--- src/rtl/uart_pkg.sv ---
// Shared UART definitions: default frame/baud parameters and the one-hot
// receiver state encoding, used by uart_rx, uart_tx and uart_rx_interface.
package uart_pkg;

    localparam int NB_DATA_DEF  = 8;
    localparam int N_TICKS_DEF  = 16;
    localparam int BAUD_DIV_DEF = 163;

    typedef enum logic [4:0] {
        ST_IDLE   = 5'b00001,
        ST_START  = 5'b00010,
        ST_DATA   = 5'b00100,
        ST_PARITY = 5'b01000,
        ST_STOP   = 5'b10000
    } rxState_e;

endpackage

--- src/rtl/baud_rate_gen.sv ---
// Free-running oversampling tick generator: counts 0..BAUD_DIV-1 and emits a
// one-cycle tick on the last count. Shared by the UART receiver and transmitter.
module baud_rate_gen
    import uart_pkg::*;
#(
    parameter int BAUD_DIV = BAUD_DIV_DEF
) (
    input  logic i_clock,
    input  logic i_reset,
    output logic o_tick
);

    localparam int CW = (BAUD_DIV > 1) ? $clog2(BAUD_DIV) : 1;
    localparam logic [CW-1:0] LAST = CW'(BAUD_DIV - 1);

    logic [CW-1:0] count_q;
    logic [CW-1:0] count_d;

    // Wrap back to zero after the last count, otherwise advance by one.
    always_comb begin
        count_d = (count_q == LAST) ? '0 : count_q + 1'b1;
    end

    // Divider register.
    always_ff @(posedge i_clock) begin
        if (i_reset) count_q <= '0;
        else         count_q <= count_d;
    end

    assign o_tick = (count_q == LAST);

endmodule

--- src/rtl/uart_rx.sv ---
// UART receiver: 2-flop synchronised input, oversampled start/data/stop
// detection with a one-hot FSM, registered valid and frame-error pulses.
// Optional even-parity bit is enabled by defining UART_RX_PARITY_EN, which
// adds the PARITY state and the o_parity_error port.
module uart_rx
    import uart_pkg::*;
#(
    parameter int NB_DATA  = NB_DATA_DEF,
    parameter int N_TICKS  = N_TICKS_DEF,
    parameter int BAUD_DIV = BAUD_DIV_DEF
) (
    input  logic               i_clock,
    input  logic               i_reset,
    input  logic               i_rx,
    output logic [NB_DATA-1:0] o_rx_data,
    output logic               o_rx_data_valid,
    output logic               o_frame_error,
    output logic               o_busy
`ifdef UART_RX_PARITY_EN
    ,
    output logic               o_parity_error
`endif
);

    localparam int NB = $clog2(N_TICKS);
    localparam int BW = $clog2(NB_DATA + 1);
    localparam logic [NB-1:0] HALF_LAST = NB'(N_TICKS / 2 - 1);
    localparam logic [NB-1:0] FULL_LAST = NB'(N_TICKS - 1);
    localparam logic [BW-1:0] LAST_BIT  = BW'(NB_DATA - 1);

    logic               tick;
    logic               rxSync1_q;
    logic               rxSync2_q;
    logic               rxIn;
    rxState_e           state_q,     state_d;
    logic [NB-1:0]      sampleCnt_q, sampleCnt_d;
    logic [BW-1:0]      bitCnt_q,    bitCnt_d;
    logic [NB_DATA-1:0] shift_q,     shift_d;
    logic [NB_DATA-1:0] rxData_q,    rxData_d;
    logic               valid_q,     valid_d;
    logic               frameErr_q,  frameErr_d;
`ifdef UART_RX_PARITY_EN
    logic               parityBit_q, parityBit_d;
    logic               parityErr_q, parityErr_d;
`endif

    baud_rate_gen #(.BAUD_DIV(BAUD_DIV)) uBaudGen (
        .i_clock (i_clock),
        .i_reset (i_reset),
        .o_tick  (tick)
    );

    // Two-flop synchroniser on the asynchronous line; idles high out of reset.
    always_ff @(posedge i_clock) begin
        if (i_reset) begin
            rxSync1_q <= 1'b1;
            rxSync2_q <= 1'b1;
        end else begin
            rxSync1_q <= i_rx;
            rxSync2_q <= rxSync1_q;
        end
    end

    assign rxIn = rxSync2_q;

    // Next-state logic: sample mid start bit, then once per bit period.
    always_comb begin
        state_d     = state_q;
        sampleCnt_d = sampleCnt_q;
        bitCnt_d    = bitCnt_q;
        shift_d     = shift_q;
        rxData_d    = rxData_q;
        valid_d     = 1'b0;
        frameErr_d  = 1'b0;
`ifdef UART_RX_PARITY_EN
        parityBit_d = parityBit_q;
        parityErr_d = 1'b0;
`endif
        case (state_q)
            ST_IDLE: begin
                if (!rxIn) begin
                    state_d     = ST_START;
                    sampleCnt_d = '0;
                end
            end
            ST_START: begin
                if (tick) begin
                    if (sampleCnt_q == HALF_LAST) begin
                        if (!rxIn) begin
                            state_d     = ST_DATA;
                            sampleCnt_d = '0;
                            bitCnt_d    = '0;
                        end else begin
                            state_d = ST_IDLE;
                        end
                    end else begin
                        sampleCnt_d = sampleCnt_q + 1'b1;
                    end
                end
            end
            ST_DATA: begin
                if (tick) begin
                    if (sampleCnt_q == FULL_LAST) begin
                        shift_d     = {rxIn, shift_q[NB_DATA-1:1]};
                        sampleCnt_d = '0;
                        bitCnt_d    = bitCnt_q + 1'b1;
                        if (bitCnt_q == LAST_BIT) begin
`ifdef UART_RX_PARITY_EN
                            state_d = ST_PARITY;
`else
                            state_d = ST_STOP;
`endif
                        end
                    end else begin
                        sampleCnt_d = sampleCnt_q + 1'b1;
                    end
                end
            end
`ifdef UART_RX_PARITY_EN
            ST_PARITY: begin
                if (tick) begin
                    if (sampleCnt_q == FULL_LAST) begin
                        parityBit_d = rxIn;
                        sampleCnt_d = '0;
                        state_d     = ST_STOP;
                    end else begin
                        sampleCnt_d = sampleCnt_q + 1'b1;
                    end
                end
            end
`endif
            ST_STOP: begin
                if (tick) begin
                    if (sampleCnt_q == FULL_LAST) begin
                        state_d = ST_IDLE;
                        if (!rxIn) begin
                            frameErr_d = 1'b1;
`ifdef UART_RX_PARITY_EN
                        end else if ((^shift_q) != parityBit_q) begin
                            parityErr_d = 1'b1;
`endif
                        end else begin
                            rxData_d = shift_q;
                            valid_d  = 1'b1;
                        end
                    end else begin
                        sampleCnt_d = sampleCnt_q + 1'b1;
                    end
                end
            end
            default: begin
                state_d = ST_IDLE;
            end
        endcase
    end

    // State, counters, shift register and registered output pulses.
    always_ff @(posedge i_clock) begin
        if (i_reset) begin
            state_q     <= ST_IDLE;
            sampleCnt_q <= '0;
            bitCnt_q    <= '0;
            shift_q     <= '0;
            rxData_q    <= '0;
            valid_q     <= 1'b0;
            frameErr_q  <= 1'b0;
`ifdef UART_RX_PARITY_EN
            parityBit_q <= 1'b0;
            parityErr_q <= 1'b0;
`endif
        end else begin
            state_q     <= state_d;
            sampleCnt_q <= sampleCnt_d;
            bitCnt_q    <= bitCnt_d;
            shift_q     <= shift_d;
            rxData_q    <= rxData_d;
            valid_q     <= valid_d;
            frameErr_q  <= frameErr_d;
`ifdef UART_RX_PARITY_EN
            parityBit_q <= parityBit_d;
            parityErr_q <= parityErr_d;
`endif
        end
    end

    assign o_rx_data       = rxData_q;
    assign o_rx_data_valid = valid_q;
    assign o_frame_error   = frameErr_q;
    assign o_busy          = (state_q != ST_IDLE);
`ifdef UART_RX_PARITY_EN
    assign o_parity_error  = parityErr_q;
`endif

endmodule

--- config.mk ---
export PLATFORM = ihp-sg13g2
export DESIGN_NAME = uart_rx
export DESIGN_NICKNAME = d
export VERILOG_FILES = /design/src/rtl/uart_pkg.sv /design/src/rtl/baud_rate_gen.sv /design/src/rtl/uart_rx.sv
export SDC_FILE = /design/constraint.sdc
export NUM_CORES = 1
export LEC_CHECK = 0
export BUFFER_PORTS_ARGS = -buffer_cell sg13g2_buf_2
export CAP_MARGIN = 40
export CORE_UTILIZATION = 53
export DETAILED_ROUTE_END_ITERATION = 8
export GPL_TIMING_DRIVEN = 0
export PLACE_DENSITY = 0.78
export REMOVE_ABC_BUFFERS = 1
export SYNTH_ARGS = -nofsm -noshare
export SYNTH_HDL_FRONTEND = slang
export SYNTH_SLANG_ARGS = --single-unit
--- constraint.sdc ---
create_clock -name i_clock -period 1.21 [get_ports i_clock]
set_input_delay 0.0605 -clock i_clock [delete_from_list [all_inputs] [get_ports i_clock]]
set_output_delay 0.0605 -clock i_clock [all_outputs]
set_load 0.01 [all_outputs]
After elaboration in Yosys (flattened, before gate mapping)
Cells that the tools add are included.
{"block": "op_classes", "add_sub_neg": 3, "eq_ne": 19, "n_mux": 26, "bitwise": 3, "reduce_logical": 9}
{"op": "$mux 4", "n": 12}
{"op": "$mux 5", "n": 8}
{"op": "$ne 2x2->1 const B", "n": 10}
{"op": "$pmux 5 s4", "n": 1}
{"op": "$pmux 4 s4", "n": 1}
{"op": "$add 4x1->4 const B", "n": 2}
{"op": "$add 8x1->8 const B", "n": 1}
{"op": "$eq 4x3->1 const B", "n": 2}
{"op": "$eq 8x8->1 const B", "n": 1}
{"op": "$pmux 4 s2", "n": 1}
{"op": "$reduce_and 8->1", "n": 1}
{"op": "$reduce_and 6->1", "n": 1}
{"op": "$eq 5x1->1 const B", "n": 1}
{"op": "$eq 5x2->1 const B", "n": 1}
{"op": "$eq 5x3->1 const B", "n": 1}
{"op": "$eq 5x5->1 const B", "n": 1}
{"op": "$ne 5x1->1 const B", "n": 1}
{"op": "$reduce_and 5->1", "n": 1}
{"op": "$eq 4x4->1 const B", "n": 1}
{"op": "$reduce_and 4->1", "n": 1}
{"op": "$reduce_bool 4->1", "n": 1}
{"op": "$reduce_or 4->1", "n": 1}
{"op": "$mux 3", "n": 1}
{"op": "$not 1->1", "n": 3}
{"op": "other kinds (4)", "n": 5}
{"block": "totals", "register_bits": 41, "input_bits": 3, "out_inout_bits": 11, "word_cells": 70}

Longest topological paths before layout
Gate-level depths: netlist of run 1.
{"block": "depth", "ltp_word": 5, "depth_mapped": 7, "ltp_nobuf": 6}

Hierarchy
From an unflattened synthesis of run 1, not the netlist that was laid out.
{"block": "unflattened", "hier_cells": 227, "hier_area_um2": 3811.9}
{"module": "uart_rx", "instances": 1, "cells_each": 189, "area_each_um2": 3082.5, "seq_area_each_um2": 1567.6}
{"module": "baud_rate_gen", "instances": 1, "cells_each": 38, "area_each_um2": 729.4, "seq_area_each_um2": 391.9}

Least setup slack after synthesis of run 1
No wires, ideal clock.
{"block": "synth_timing", "kind": "reg2reg", "start": "register uBaudGen.count_q[5]", "end": "register sampleCnt_q[3]", "setup_time_ns": 0.123, "t_arrival_ns": 1.161, "slack_ns": -0.074, "path_stages_with_launch": 7, "period_less_slack_ns": 1.284, "path_cell_list": "dfrbpq_1 -> nor2b_2 -> nand4_1 -> nor4_2 -> a21oi_2 -> or4_1 -> a21oi_1"}
{"block": "synth_between", "elab_chain_cells": 3, "word_cells_on_any_way": 5, "classes_between": "eq/ne: 4; reduce/logical: 1"}
{"element": "start: declaration", "line": "baud_rate_gen.sv:16", "rtl": "logic [CW-1:0] count_q;"}
{"element": "start signal: assignment", "line": "baud_rate_gen.sv:27", "rtl": "else count_q <= count_d;"}
{"element": "$eq 8x8->1 *", "line": "baud_rate_gen.sv:30", "rtl": "assign o_tick = (count_q == LAST);"}
{"element": "$ne 2x2->1 (no line)"}
{"element": "$reduce_and 5->1 (no line) *"}
{"element": "end signal: assignment", "line": "uart_rx.sv:173", "rtl": "sampleCnt_q <= sampleCnt_d;"}
{"element": "end: declaration", "line": "uart_rx.sv:36", "rtl": "logic [NB-1:0] sampleCnt_q, sampleCnt_d;"}
Mark *: on every way between the ends. The rest lies on a longest branch, timed or not.
A chain may end at the register's enable or synchronous reset.

Final worst setup path of run 1
{"block": "layout_timing", "start": "register state_q[0]", "end": "register bitCnt_q[0]"}
{"block": "layout_between", "elab_chain_cells": 3, "word_cells_on_any_way": 10, "classes_between": "eq/ne: 7; mux: 1; reduce/logical: 2"}
{"element": "start: declaration", "line": "uart_rx.sv:35", "rtl": "rxState_e state_q, state_d;"}
{"element": "start signal: assignment", "line": "uart_rx.sv:172", "rtl": "state_q <= state_d;"}
{"element": "$eq 5x2->1 / $eq 5x3->1 (equally long branches)", "line": "uart_rx.sv:79", "rtl": "case (state_q)"}
{"element": "$ne 2x2->1 (no line) / $reduce_bool 2->1 (equally long branches)"}
{"element": "$reduce_and 6->1 (no line)"}
{"element": "end signal: assignment", "line": "uart_rx.sv:174", "rtl": "bitCnt_q <= bitCnt_d;"}
{"element": "end: declaration", "line": "uart_rx.sv:37", "rtl": "logic [BW-1:0] bitCnt_q, bitCnt_d;"}
Parallel ways exist; a longest one is shown, timed or not.

==> results of run 1 <==
[layout by cell type (no fill, tap or decap), types with 2 or more instances in the layout]
cell type,instances
mux2_1,5
xnor2_1,3
buf_4,12
nand4_1,3
and2_1,2
dfrbpq_2,8
nor2_1,22
or2_1,3
buf_1,35
nor3_2,2
nand2_2,12
a21oi_2,8
tiehi,40
nor4_2,2
buf_2,21
dlygate4sd3_1,2
xor2_1,5
o21ai_1,8
buf_8,3
nor2_2,3
nor2b_2,4
nand2b_1,3
inv_1,9
dfrbpq_1,32
nand3_1,10
a21oi_1,18
nor2b_1,2
nand3b_1,2
nand2_1,36
a221oi_1,4
[worst max-delay path, cell delays in order, from the launching register on]
cell,delay (ps)
dfrbpq_2,220
nor2_2,110
nand3b_1,120
buf_2,120
buf_2,80
o21ai_1,50
a221oi_1,120
buf_2,120
mux2_1,130
nor2_2,50
[cells by family (layout without fill, tap and decap cells)]
kind of cell / count (synthesis) / after routing
buffers and inverters: 18 / 82
flip-flops: 40 / 40
multiplexers: 5 / 5
other: 1 / 40
AND/OR/NAND/NOR: 110 / 110
AO/OA/AOI/OAI: 39 / 39
XOR/XNOR: 8 / 8
[stage by stage]
step / instances / util [%] / area, um^2 / setup slack, ps
2_1_floorplan: 251 / - / 3810 / -211
3_3_place_gp: 264 / 59.9 / 3920 / -602
3_5_place_dp: 274 / 61.0 / 4000 / -518
4_1_cts: 302 / 66.8 / 4380 / 4.24
5_1_grt: 324 / 71.2 / 4670 / -126
6_report: 324 / 71.2 / 4670 / -40.3
[repair_timing]
item | CTS | global route
setup endpoints to repair | 30 | 26
pin swaps | 8 | 17
setup buffers | 17 | 22
hold buffers | 2 | 0
endpoints found under the hold margin | 2 | 0
gates resized for setup | 23 | 26
[routing by layer]
metal   global-route usage (%)  part of all wire (%)  vias to the layer above
Metal1                       -                     -                      941
Metal2                    16.4                    52                      789
Metal3                    9.02                    41                       64
Metal4                   0.103                   6.3                        2
Metal5                       0                  0.20                        -
[where the power goes]
part / switching [W] / internal, W / total, W
Combinational: 0.000203 / 0.000201 / 0.000403
Clock: 0.000287 / 0.000272 / 0.000559
Sequential: 0.0000274 / 0.00183 / 0.00186
Total: 0.000517 / 0.00230 / 0.00282
[final timing paths]
check                           from                  endpoint  cells past startpoint
min reg2reg     rxSync1_q$_SDFF_PP1_           rxIn$_SDFF_PP1_                      1
max reg2reg  state_q[0]$_SDFFE_PP1P_  bitCnt_q[0]$_SDFFE_PP0P_                      9
min             rxSync1_q$_SDFF_PP1_           rxIn$_SDFF_PP1_                      1
max          state_q[0]$_SDFFE_PP1P_  bitCnt_q[0]$_SDFFE_PP0P_                      9
[sequential cells by signal, summed over array words and instances, names as in the netlist]
signal	cells
uBaudGen.count_q	8
o_frame_error	1
shift_q	8
state_q	4
o_rx_data_valid	1
rxIn	1
sampleCnt_q	4
rxSync1_q	1
bitCnt_q	4
o_rx_data	8
[final cells by class]
cell class,instances,area [um^2]
tie cells,40,290
repair buffers,64,591
fillers,288,1890
inverters,9,49.0
multi-input cells,162,1630
flip-flops and latches,40,1970
clock buffers,9,131
==> summary.txt, run 1 <==
Routing
  • Post-DRT Antenna Nets: 0
  • WL final: ~6300 um
  • Routed wl Metal4: roughly 400 um
  • Vias/cell: ~5.5
  • DRT Pass-1 Iters: 4
  • Drt wl/cell: roughly 20 um
  • Metal2 WL: roughly 3300 um
  • Total number of vias: about 1,800
  • Detailed-route DRC error count: 0
  • Metal3 wire length: roughly 2600 um
  • Initial DRC Count: approximately 120

Synth
  • Sequential area share after synthesis: between 50% and 60%
  • Syn Area/Cell: about 17 um^2
  • Synth Flop Type: dfrbpq_1
  • Synth area leaders: dfrbpq_1 54%, nand2_1 9.3%, a21oi_1 6.2%, nor2_1 5.0%, mux2_1 2.5%
  • Dominant cell type by area after synthesis: dfrbpq_1
  • Mapped Cells: about 220
  • Top-count cell post-synth: nand2_1
  • XOR/XNOR Fraction of Synth Area: 3.18%
  • Largest family of logic cells by synthesized area: simple AND/OR/NAND/NOR gates
  • Mux cell area share after synthesis: under 10%
  • Most frequent cells after synthesis: 47 x nand2_1, 40 x dfrbpq_1, 25 x a21oi_1, 25 x nor2_1, 10 x nand3_1
  • Compound-gate portion of the synthesized area: 10.5%
  • Synth unique cells: 32
  • Simple-Gate Fraction of Synth Area: around 25%
  • Synth Warn #: 1
  • Share of the synthesized area in the top cell type: 53.7%
  • Synthesis-stage register bit count: 40
  • Synthesized area: roughly 3600 um^2

Outcome
  • Status: finished with violations
  • Failing checks: negative setup slack

Finish
  • Ant diodes: 0
  • Area Overhead vs Synth: 27.9%
  • Layout cell share with drive strength beyond 1: around a quarter
  • Layout Nets: about 330

Timing
  • Setup TNS: -117 ps
  • Final setup vio count: 7
  • Hold Slack: 279 ps
  • RSZ-0062 raised after global routing: true
  • Max_slew headroom: between 80% and 90%
  • Max-fanout violation count: 0
  • Period minus WS final: roughly 1300 ps
  • Final Skew: 10.1 ps
  • Fmax: about 800 MHz
  • Final worst slack: -40.3 ps
  • Period utilization: 103%
  • Least-Margin Pin Slew: between 200 and 300 ps
  • Final Hold Viols: 0
  • Final Max Tran Viols: 0

Power and ir drop
  • Total power: roughly 0.0028 W
  • Worst vdd ir: roughly 6.3 mV
  • Pleak: approximately 150 nW
  • Pwr per Cell Area: 604 nW/um^2

Worst setup path
  • Crit start category: register
  • Required time of the critical path: between 1000 and 1500 ps
  • Crit-path max FO: 6
  • CP arrival: ~1400 ps
  • Crit. End Element: register
  • R2R Setup Slk: -40 ps
  • WS Path Type: register to register

Floorplan
  • Initial core utilization: a little under three fifths
  • Core area: 6550 um^2
  • Top-level I/O count: 14
  • FP Rows: 21
  • Tap cells: 0
  • Die area: ~14,000 um^2
  • Die Height: around 120 um
  • Chip Width: 118 um

CTS
  • Clock net sink count: 40
  • CTS H-Tree Depth: 3
  • Worst-Skew Late Latency: roughly 230 ps
  • Maximum clock insertion buffer count: 2
  • Clk slew on worst S/H paths: around 50 ps
  • CTS tree: done
  • Root Driver: buf_4
  • Num CTS Buffers: 9

GRT
  • Vias in the first global route: around 1,700
  • GRT Residual Overflow: 0
  • First-pass GRT wire length: approximately 9400 um
  • Total GRT Usage: under 10%
  • Initial antenna violation count: 0
  • Pin count of the biggest net entering global routing: 9

Placed design
  • Final Wtd Congestion: between 0.4 and 0.5
  • IO buf count: 13
  • DPL Wire Length: 3970 um

Min path
  • Worst Hold Class: register to register

Run
  • Max-capacitance violation count: 0
Note: power is estimated with default switching activity, not from simulation.
==> run 2: changes to the inputs <==
- ABC_AREA: not set -> 1
- SYNTH_HIERARCHICAL: not set -> 1
==> run 2 against run 1 <==
The run now ends clean. Largest cell class unchanged. Fmax rose by 7.3%. Non-clock buffer count shrank 19. Sequential power rose by 3%. Highest routed layer unchanged. Critical endpoint is now o_rx_data[4]$_SDFFE_PP0P_. Largest power group unchanged.
==> summary.txt, run 2 <==
Outcome
  • Status: finished clean

Synth
  • Synth area leaders: dfrbpq_1 53%, nor2_1 6.7%, a21oi_1 6.4%, o21ai_1 5.7%, inv_1 5.6%
  • Largest family of logic cells by synthesized area: simple AND/OR/NAND/NOR gates
  • Synth unique cells: 25
  • Simple-Gate Fraction of Synth Area: between 20% and 30%
  • Sequential area share after synthesis: roughly 53%
  • Compound-gate portion of the synthesized area: between 10% and 20%
  • Share of the synthesized area in the top cell type: 53.5%
  • Mapped Cells: between 200 and 250
  • Synth Flop Type: dfrbpq_1
  • Dominant cell type by area after synthesis: dfrbpq_1
  • Synth Warn #: 4
  • Synthesis-stage register bit count: 40
  • Syn Area/Cell: roughly 15 um^2
  • XOR/XNOR Fraction of Synth Area: less than 1%
  • Synthesized area: about 3700 um^2
  • Mux cell area share after synthesis: 0%
  • Top-count cell post-synth: dfrbpq_1
  • Most frequent cells after synthesis: 40 x dfrbpq_1, 38 x inv_1, 34 x nor2_1, 26 x a21oi_1, 24 x nand2_1

CTS
  • Root Driver: buf_4
  • Worst-Skew Late Latency: ~220 ps
  • Num CTS Buffers: 9
  • CTS tree: done
  • Maximum clock insertion buffer count: 2
  • Clock net sink count: 40
  • Clk slew on worst S/H paths: 40 ps
  • CTS H-Tree Depth: 3

Power and ir drop
  • Worst vdd ir: ~7.3 mV
  • Pleak: between 150 and 200 nW
  • Pwr per Cell Area: ~710 nW/um^2

Routing
  • Vias/cell: 5.10
  • Post-DRT Antenna Nets: 0
  • WL final: about 5500 um
  • Total number of vias: between 1,500 and 2,000
  • Drt wl/cell: between 15 and 20 um
  • DRT Pass-1 Iters: 6
  • Initial DRC Count: ~120
  • Detailed-route DRC error count: 0

GRT
  • Total GRT Usage: around 5.5%
  • First-pass GRT wire length: around 8600 um
  • Initial antenna violation count: 0
  • Pin count of the biggest net entering global routing: 9
  • Vias in the first global route: between 1,500 and 2,000
  • GRT Residual Overflow: 0

Floorplan
  • Initial core utilization: a little under three fifths
  • Die Height: 118 um
  • Chip Width: 118 um
  • FP Rows: 21
  • Tap cells: 0
  • Die area: between 10,000 and 15,000 um^2
  • Top-level I/O count: 14
  • Core area: roughly 6600 um^2

Worst setup path
  • Crit-path max FO: 8
  • Slowest stage cell, crit path: dfrbpq_1
  • CP arrival: 1260 ps
  • Crit start category: register
  • CP peak stage delay: approximately 180 ps
  • Crit. End Element: register
  • Critical-path cell list: inv_1, nand3_1, nor2_2, inv_2, nor2_2, nand3_1, buf_4, buf_8, buf_1, a21oi_1
  • Required time of the critical path: ~1300 ps
  • Crit path max-delay family: simple AND/OR/NAND/NOR gates
  • WS Path Type: register to register
  • Critical path buffers and inverters: 5

Run
  • Max-capacitance violation count: 0

Timing
  • Least-Margin Pin Slew: ~250 ps
  • Hold Slack: 113 ps
  • Max_slew headroom: 90.0%
  • Max-fanout violation count: 0
  • Final Hold Viols: 0
  • RSZ-0062 raised after global routing: true
  • Period utilization: 96.3%
  • Fmax: 858 MHz
  • Final Max Tran Viols: 0
  • Final Skew: about 4.7 ps
  • Final setup vio count: 0
  • Period minus WS final: 1170 ps

Finish
  • Fillers: ~320
  • Sequential Area: about 2000 um^2
  • Fin util: roughly two thirds
  • Layout cell share with drive strength beyond 1: around 19%
  • Ant diodes: 0
  • Layout Nets: 340
  • Most frequent cells in the layout: 40 x tiehi, 36 x inv_1, 34 x dfrbpq_1
  • Multi-input logic area: 1420 um^2
  • Area Overhead vs Synth: 21.9%
  • Most common cell after layout, fill and taps aside: tiehi

Min path
  • Worst Hold Class: input pin to register

Placed design
  • IO buf count: 13
  • DPL Wire Length: 3820 um
  • Final Wtd Congestion: roughly 0.45
==> run 2: changes by cell type in the layout (fill, tap and decap cells not counted), moves of 8 or more <==
| cell | change |
|---|---|
| nor2_2 | +9 |
| nor3_1 | +10 |
| buf_1 | -11 |
| nand2_1 | -13 |
| a21oi_1 | +8 |
| o21ai_1 | +15 |
| a21oi_2 | -8 |
| inv_1 | +27 |
==> run 2: layout make-up <==
class	instances	area share (%)
inverter	43	5.60
multi-input combinational	158	31.9
sequential	40	44.1
tie	40	6.50
clock buffer	9	2.92
timing repair buffer	45	9.01
==> run 2: kinds of logic (layout without fill, tap and decap cells) <==
family,after synthesis,in the layout
buffers and inverters,48,97
AO/OA/AOI/OAI,50,50
flip-flops,40,40
AND/OR/NAND/NOR,106,106
XOR/XNOR,2,2
other,2,40
==> run 2: worst min-delay path: stages <==
cell     delay (ps)
buf_2            60
buf_1           130
a21oi_1          50
==> run 2: repair_timing <==
action                                  in CTS  in global routing
cloned                                       0                  0
endpoints found under the setup margin      18                 24
gates resized for setup                      8                 19
pin swaps                                    3                  9
setup buffers                                7                 16
hold buffers                                 1                  0
hold endpoints to repair                     1                  0
==> run 2: worst paths after layout <==
check | start | to | slack (ps) | cells after the start
worst max-delay path | uBaudGen/count_q[3]$_SDFF_PP0_ | o_rx_data[4]$_SDFFE_PP0P_ | 40 | 10
worst min-delay path | i_reset | bitCnt_q[3]$_SDFFE_PP0P_ | 110 | 3
worst max register to register | uBaudGen/count_q[3]$_SDFF_PP0_ | o_rx_data[4]$_SDFFE_PP0P_ | 40 | 10
worst min register to register | rxSync1_q$_SDFF_PP1_ | rxIn$_SDFF_PP1_ | 280 | 1
==> run 2: where the power goes <==
group / internal, W / total [W] / switching [W]
combinational: 0.000253 / 0.000697 / 0.000445
clock: 0.000272 / 0.000547 / 0.000275
sequential: 0.00188 / 0.00192 / 0.0000369
==> run 2: routing by layer <==
layer   up-vias  routed length (um)  track usage [%]
Metal5        -                  31                0
Metal4        3                 174                0
Metal2      718                3110             13.6
Metal1      956                   -                -
Metal3       30                2160             8.99
==> run 2: through the flow <==
step	area (um^2)	setup slack [ps]	setup TNS (ps)	instances	power [W]
after floorplan	3880	-143	-1170	281	0.00238
after global placement	4000	-453	-3980	294	0.00251
after detailed placement	4060	-160	-1610	302	0.00252
after CTS	4270	-0.451	-0.451	319	0.00308
after global routing	4470	-69.3	-738	335	0.00335
final	4470	44.8	0	335	0.00317
